===== src/rtl/wptr_flag_ctrl.sv =====
// Write-side pointer and flag controller for an asynchronous FIFO.
// Owns the write pointer and derives full/almost-full/level from a synchronised Gray read pointer.
module wptr_flag_ctrl #(
    parameter int ADDW        = 4,
    parameter int SYNC_STAGES = 2
) (
    input  logic            wclk,
    input  logic            wrst_n,
    input  logic            wren,
    input  logic [ADDW:0]   rptr,
    input  logic [ADDW:0]   afull_thr,
    input  logic            ovf_clr,
    output logic [ADDW-1:0] waddr,
    output logic [ADDW:0]   wptr,
    output logic            wfull,
    output logic            wafull,
    output logic [ADDW:0]   wlevel,
    output logic            wovf
);

    logic [ADDW:0] wbin_q,   wbin_d;
    logic [ADDW:0] wptr_q,   wptr_d;
    logic [ADDW:0] wlevel_q, wlevel_d;
    logic          wfull_q,  wfull_d;
    logic          wafull_q, wafull_d;
    logic          wovf_q,   wovf_d;

    logic [ADDW:0] sync_q [SYNC_STAGES];
    logic [ADDW:0] wq_rptr;
    logic [ADDW:0] rbin_s;
    logic          push;
    logic          drop;

    assign wq_rptr = sync_q[SYNC_STAGES-1];

    // Bit i of the binary value is the XOR of all Gray bits from the MSB down to i.
    always_comb begin
        rbin_s = '0;
        for (int i = 0; i <= ADDW; i++) begin
            rbin_s[i] = ^(wq_rptr >> i);
        end
    end

    // NOTE: all next-state terms are pure combinational functions of registered state and
    // inputs; every variable gets a value on every pass so no latch can be inferred.
    always_comb begin
        push     = wren & ~wfull_q;
        drop     = wren &  wfull_q;
        wbin_d   = wbin_q + {{ADDW{1'b0}}, push};
        wptr_d   = (wbin_d >> 1) ^ wbin_d;
        wfull_d  = (wptr_d == {~wq_rptr[ADDW:ADDW-1], wq_rptr[ADDW-2:0]});
        wlevel_d = wbin_d - rbin_s;
        wafull_d = (wlevel_d >= afull_thr);
        wovf_d   = drop | (wovf_q & ~ovf_clr);
    end

    // NOTE: the synchroniser chain is a small register array, not a RAM, so it is reset
    // along with everything else; rptr feeds the first flop directly.
    always_ff @(posedge wclk or negedge wrst_n) begin
        if (!wrst_n) begin
            for (int i = 0; i < SYNC_STAGES; i++) begin
                sync_q[i] <= '0;
            end
        end else begin
            sync_q[0] <= rptr;
            for (int i = 1; i < SYNC_STAGES; i++) begin
                sync_q[i] <= sync_q[i-1];
            end
        end
    end

    // NOTE: state is updated with non-blocking assignments so every flop samples the
    // pre-edge value of every other flop.
    always_ff @(posedge wclk or negedge wrst_n) begin
        if (!wrst_n) begin
            wbin_q   <= '0;
            wptr_q   <= '0;
            wlevel_q <= '0;
            wfull_q  <= 1'b0;
            wafull_q <= 1'b0;
            wovf_q   <= 1'b0;
        end else begin
            wbin_q   <= wbin_d;
            wptr_q   <= wptr_d;
            wlevel_q <= wlevel_d;
            wfull_q  <= wfull_d;
            wafull_q <= wafull_d;
            wovf_q   <= wovf_d;
        end
    end

    assign waddr  = wbin_q[ADDW-1:0];
    assign wptr   = wptr_q;
    assign wfull  = wfull_q;
    assign wafull = wafull_q;
    assign wlevel = wlevel_q;
    assign wovf   = wovf_q;

endmodule

===== config.mk =====
export PLATFORM = asap7
export DESIGN_NAME = wptr_flag_ctrl
export DESIGN_NICKNAME = d
export VERILOG_FILES = /design/src/rtl/wptr_flag_ctrl.sv
export SDC_FILE = /design/constraint.sdc
export NUM_CORES = 1
export LEC_CHECK = 0
export ABC_AREA = 1
export BUFFER_PORTS_ARGS = -buffer_cell BUFx3_ASAP7_75t_R
export CAP_MARGIN = 0
export CORE_MARGIN = 0.75
export CORE_UTILIZATION = 45
export CORNER = WC
export DETAILED_ROUTE_END_ITERATION = 12
export PLACE_DENSITY_LB_ADDON = 0.05
export SLEW_MARGIN = 10
export SYNTH_ARGS = -nofsm -noshare
export SYNTH_HDL_FRONTEND = slang
export SYNTH_SLANG_ARGS = --single-unit

===== constraint.sdc =====
# times in ps, capacitances in fF
create_clock -name wclk -period 1900 [get_ports wclk]
set_clock_uncertainty 10 [all_clocks]
set_input_delay 285 -clock wclk [delete_from_list [all_inputs] [get_ports wclk]]
set_output_delay 285 -clock wclk [all_outputs]
set_load 3 [all_outputs]

==> flow_summary.json <==
{
  "grt_pass1_vias": 1251,
  "reg2regPathDepth": 12,
  "vias": 1220,
  "synth_compound_area_frac": 0.09688,
  "rr_startpoint": "wq_rptr[4]",
  "viasPerCell": 4.822,
  "yosys.area_share.simple": 0.2249,
  "p_leak_nw": 223.3,
  "syn_inst": 143,
  "synth_warnings": 1,
  "die_h_um": 8.415,
  "finalSetupTns_ps": 0,
  "synthTopCellsByArea": "DFFASRHQNx1 48%, INVx1 7.5%, XOR2x2 6.7%",
  "synthAdderAreaFrac": 0.01897,
  "portBuffers": 30,
  "switching_share": 0.4319,
  "hold_violations": 0,
  "core-area_um2": 46.29,
  "routedWlPerCell_um": 1.123,
  "tritoncts.num_buffers": 3,
  "cts_hold_buf": 0,
  "min_to": "wq_rptr[3]",
  "grt_pass1_wl_um": 510,
  "cpPeakStageDelay_ps": 99,
  "yosysMostFrequentCell": "INVx1",
  "drtIter0Drc": 34,
  "status": "finished clean",
  "hpwl_um": 242,
  "fin_nets": 220,
  "synth_area_um2": 21.52,
  "initial_utilization": 0.4649,
  "worst_hold_path_type": "flip-flop to flip-flop",
  "critPathLaunchType": "input port",
  "cts_root_buf": "BUFx2",
  "setup_viol": 0,
  "cp_max_fo": 6,
  "synthArstFlopShare": 1.000,
  "maxCapViolations": 0,
  "crit_arrival_ps": 831,
  "yosys-top-cells-count": "37 x INVx1, 27 x DFFASRHQNx1, 9 x OAI21x1, 9 x XOR2x2",
  "dr.pass1.iters": 2,
  "slew_violations": 0,
  "cts_sinks": 27,
  "grt_max_degree": 28,
  "fin_crit_sh": 0.4169,
  "pwr-share-seq": 0.293,
  "utilization": 0.5868,
  "end_kind": "flip-flop",
  "cts.path.max_buffers": 2,
  "fin_area_um2": 27.16,
  "cts_max_level": 1,
  "cp.required_ps": 1939,
  "gp_congestion": 0.4928,
  "relSlewSlack": 0.6200,
  "cts_setup_buffers": 0,
  "grt_setup_unrepaired": "false",
  "pin_count": 31,
  "fp.dieArea_um2": 70.81,
  "post_cts_resized": 0,
  "synth_cell_types": 23,
  "areaGrowthSynthToFinish_pct": 26.22,
  "synth_comb_area_leader": "simple AND/OR/NAND/NOR gates",
  "wl_um": 284,
  "worstHoldStart": "sync_q[8]",
  "grt_use_total": 0.05737,
  "synth-seq-cells": 27,
  "fin_crit_ps": 792.0,
  "tightest_slew_ps": 121.6,
  "crit_chain": "BUFx3, NAND2x2, NOR2x2, NOR2x1, INVx1, AND3x1, INVx1, FAx1, INVx1, FAx1, AND2x2, AOI21x1, OAI21x1, NOR2x2",
  "power_w": 0.00007508,
  "clock_latency_ps": 77,
  "clockPowerShare": 0.092,
  "clk_pin_slew_worst_paths_ps": 72,
  "r2r-end": "wafull",
  "intPower_w": 0.00004243,
  "critical_path_class": "input port to flip-flop",
  "ant_nets": 0,
  "path_common_cell": "INVx1",
  "whs_path_depth": 1,
  "synth_xor_area_frac": 0.09011,
  "rows": 25,
  "power.density_nw_per_um2": 2764,
  "chipWidth_um": 8.415,
  "critPathSlowestCell": "FAx1",
  "avgSynthCellArea_um2": 0.1505,
  "drc_errors": 0,
  "n_antenna_cell": 0,
  "ir_worst_vdd_mv": 0.4629,
  "p_switching_w": 0.00003243,
  "synth_top_area_share": 0.4756,
  "seq_area_frac_synth": 0.4756,
  "reg2reg_slack_ps": 1176,
  "fmax_ghz": 1.263,
  "p_comb_frac": 0.615,
  "synth_top_cell_by_area": "DFFASRHQNx1",
  "ys.flop_type": "DFFASRHQNx1",
  "drive_above_1_share": 0.3399,
  "cts_tree": "done",
  "place_area_um2": 26.74,
  "gr-total-overflow": 0
}
==> critical path: cells and delay by family <==
kind | cells | cell delay, ps
AOI/OAI and AO/OA | 2 | 43
adders and majority gates | 2 | 164
buffers and inverters | 4 | 117
and+or+nand+nor | 6 | 220
==> power by group through the flow <==
stage / Sequential (W) / Clock, W / Combinational (W)
floorplan: 0.0000222 / 0 / 0.0000372
global placement: 0.0000224 / 0 / 0.0000463
detailed placement: 0.0000225 / 0 / 0.0000468
CTS: 0.0000221 / 0.00000710 / 0.0000469
global route: 0.0000224 / 0.00000747 / 0.0000490
finish: 0.0000220 / 0.00000688 / 0.0000462
==> state kept, by name, summed over array words and instances, names as in the netlist <==
name and flops:
sync_q 5, wbin_q 5, wlevel 5, wq_rptr 5, wptr 4, wafull 1
wfull 1, wovf 1
==> through the flow <==
step | hold WS (ps) | setup WS [ps] | std cells
after floorplan | 57.23 | 1089 | 169
after global placement | 57.44 | 1030 | 249
after detailed placement | 57.97 | 1016 | 249
after CTS | 48.06 | 1101 | 253
after global routing | 49.67 | 1079 | 253
final | 46.07 | 1108 | 253
==> how the worst max path moves through the flow <==
| stage | from | end | slack (ps) |
|---|---|---|---|
| after floorplan | wren | wafull | 1089 |
| after global placement | wren | wafull | 1030 |
| after detailed placement | wren | wafull | 1016 |
| after CTS | wren | wafull | 1101 |
| after global routing | wren | wafull | 1079 |
| final | wren | wafull | 1108 |
==> cell type report <==
| type | count | area (um2) |
|---|---|---|
| inverters | 43 | 1.968 |
| fillers | 260 | 19.13 |
| tie cells | 27 | 1.181 |
| well taps | 50 | 1.458 |
| clock buffers | 4 | 0.4228 |
| repair buffers | 30 | 2.624 |
| flip-flops and latches | 27 | 10.24 |
| multi-input cells | 72 | 9.273 |
==> cells in the final DEF (no fill, tap or decap), types with 2 or more instances in the layout <==
master       netlist  routed
AOI21x1            7       7
NOR2x2             5       5
OR2x2              3       3
TIEHIx1            1      27
INVx2              6       6
OAI21x1            9       9
DFFASRHQNx1       27      27
NAND2x1            6       6
BUFx3              0      30
AND2x2             5       5
XOR2x2             9       9
BUFx2              0       3
NAND2x2            3       3
FAx1               2       2
XNOR2x2            2       2
NAND3x2            2       2
NAND3x1            5       5
NOR2x1             7       7
AND3x1             2       2
INVx1             37      37
==> cells by family after synthesis <==
kind of cell    Yosys count
simple gates             40
flops                    27
buf+inv                  43
fa+ha+maj                 2
other cells               1
xor+xnor                 12
compound gates           18
==> routing by layer <==
metal	routed length (um)	track usage
M2	105	0.1183
M7	0	0
M3	150	0.1211
M4	17	0.01864
M6	0	0
M5	11	0.02085
No activity file was read; power rests on OpenSTA's default activity.
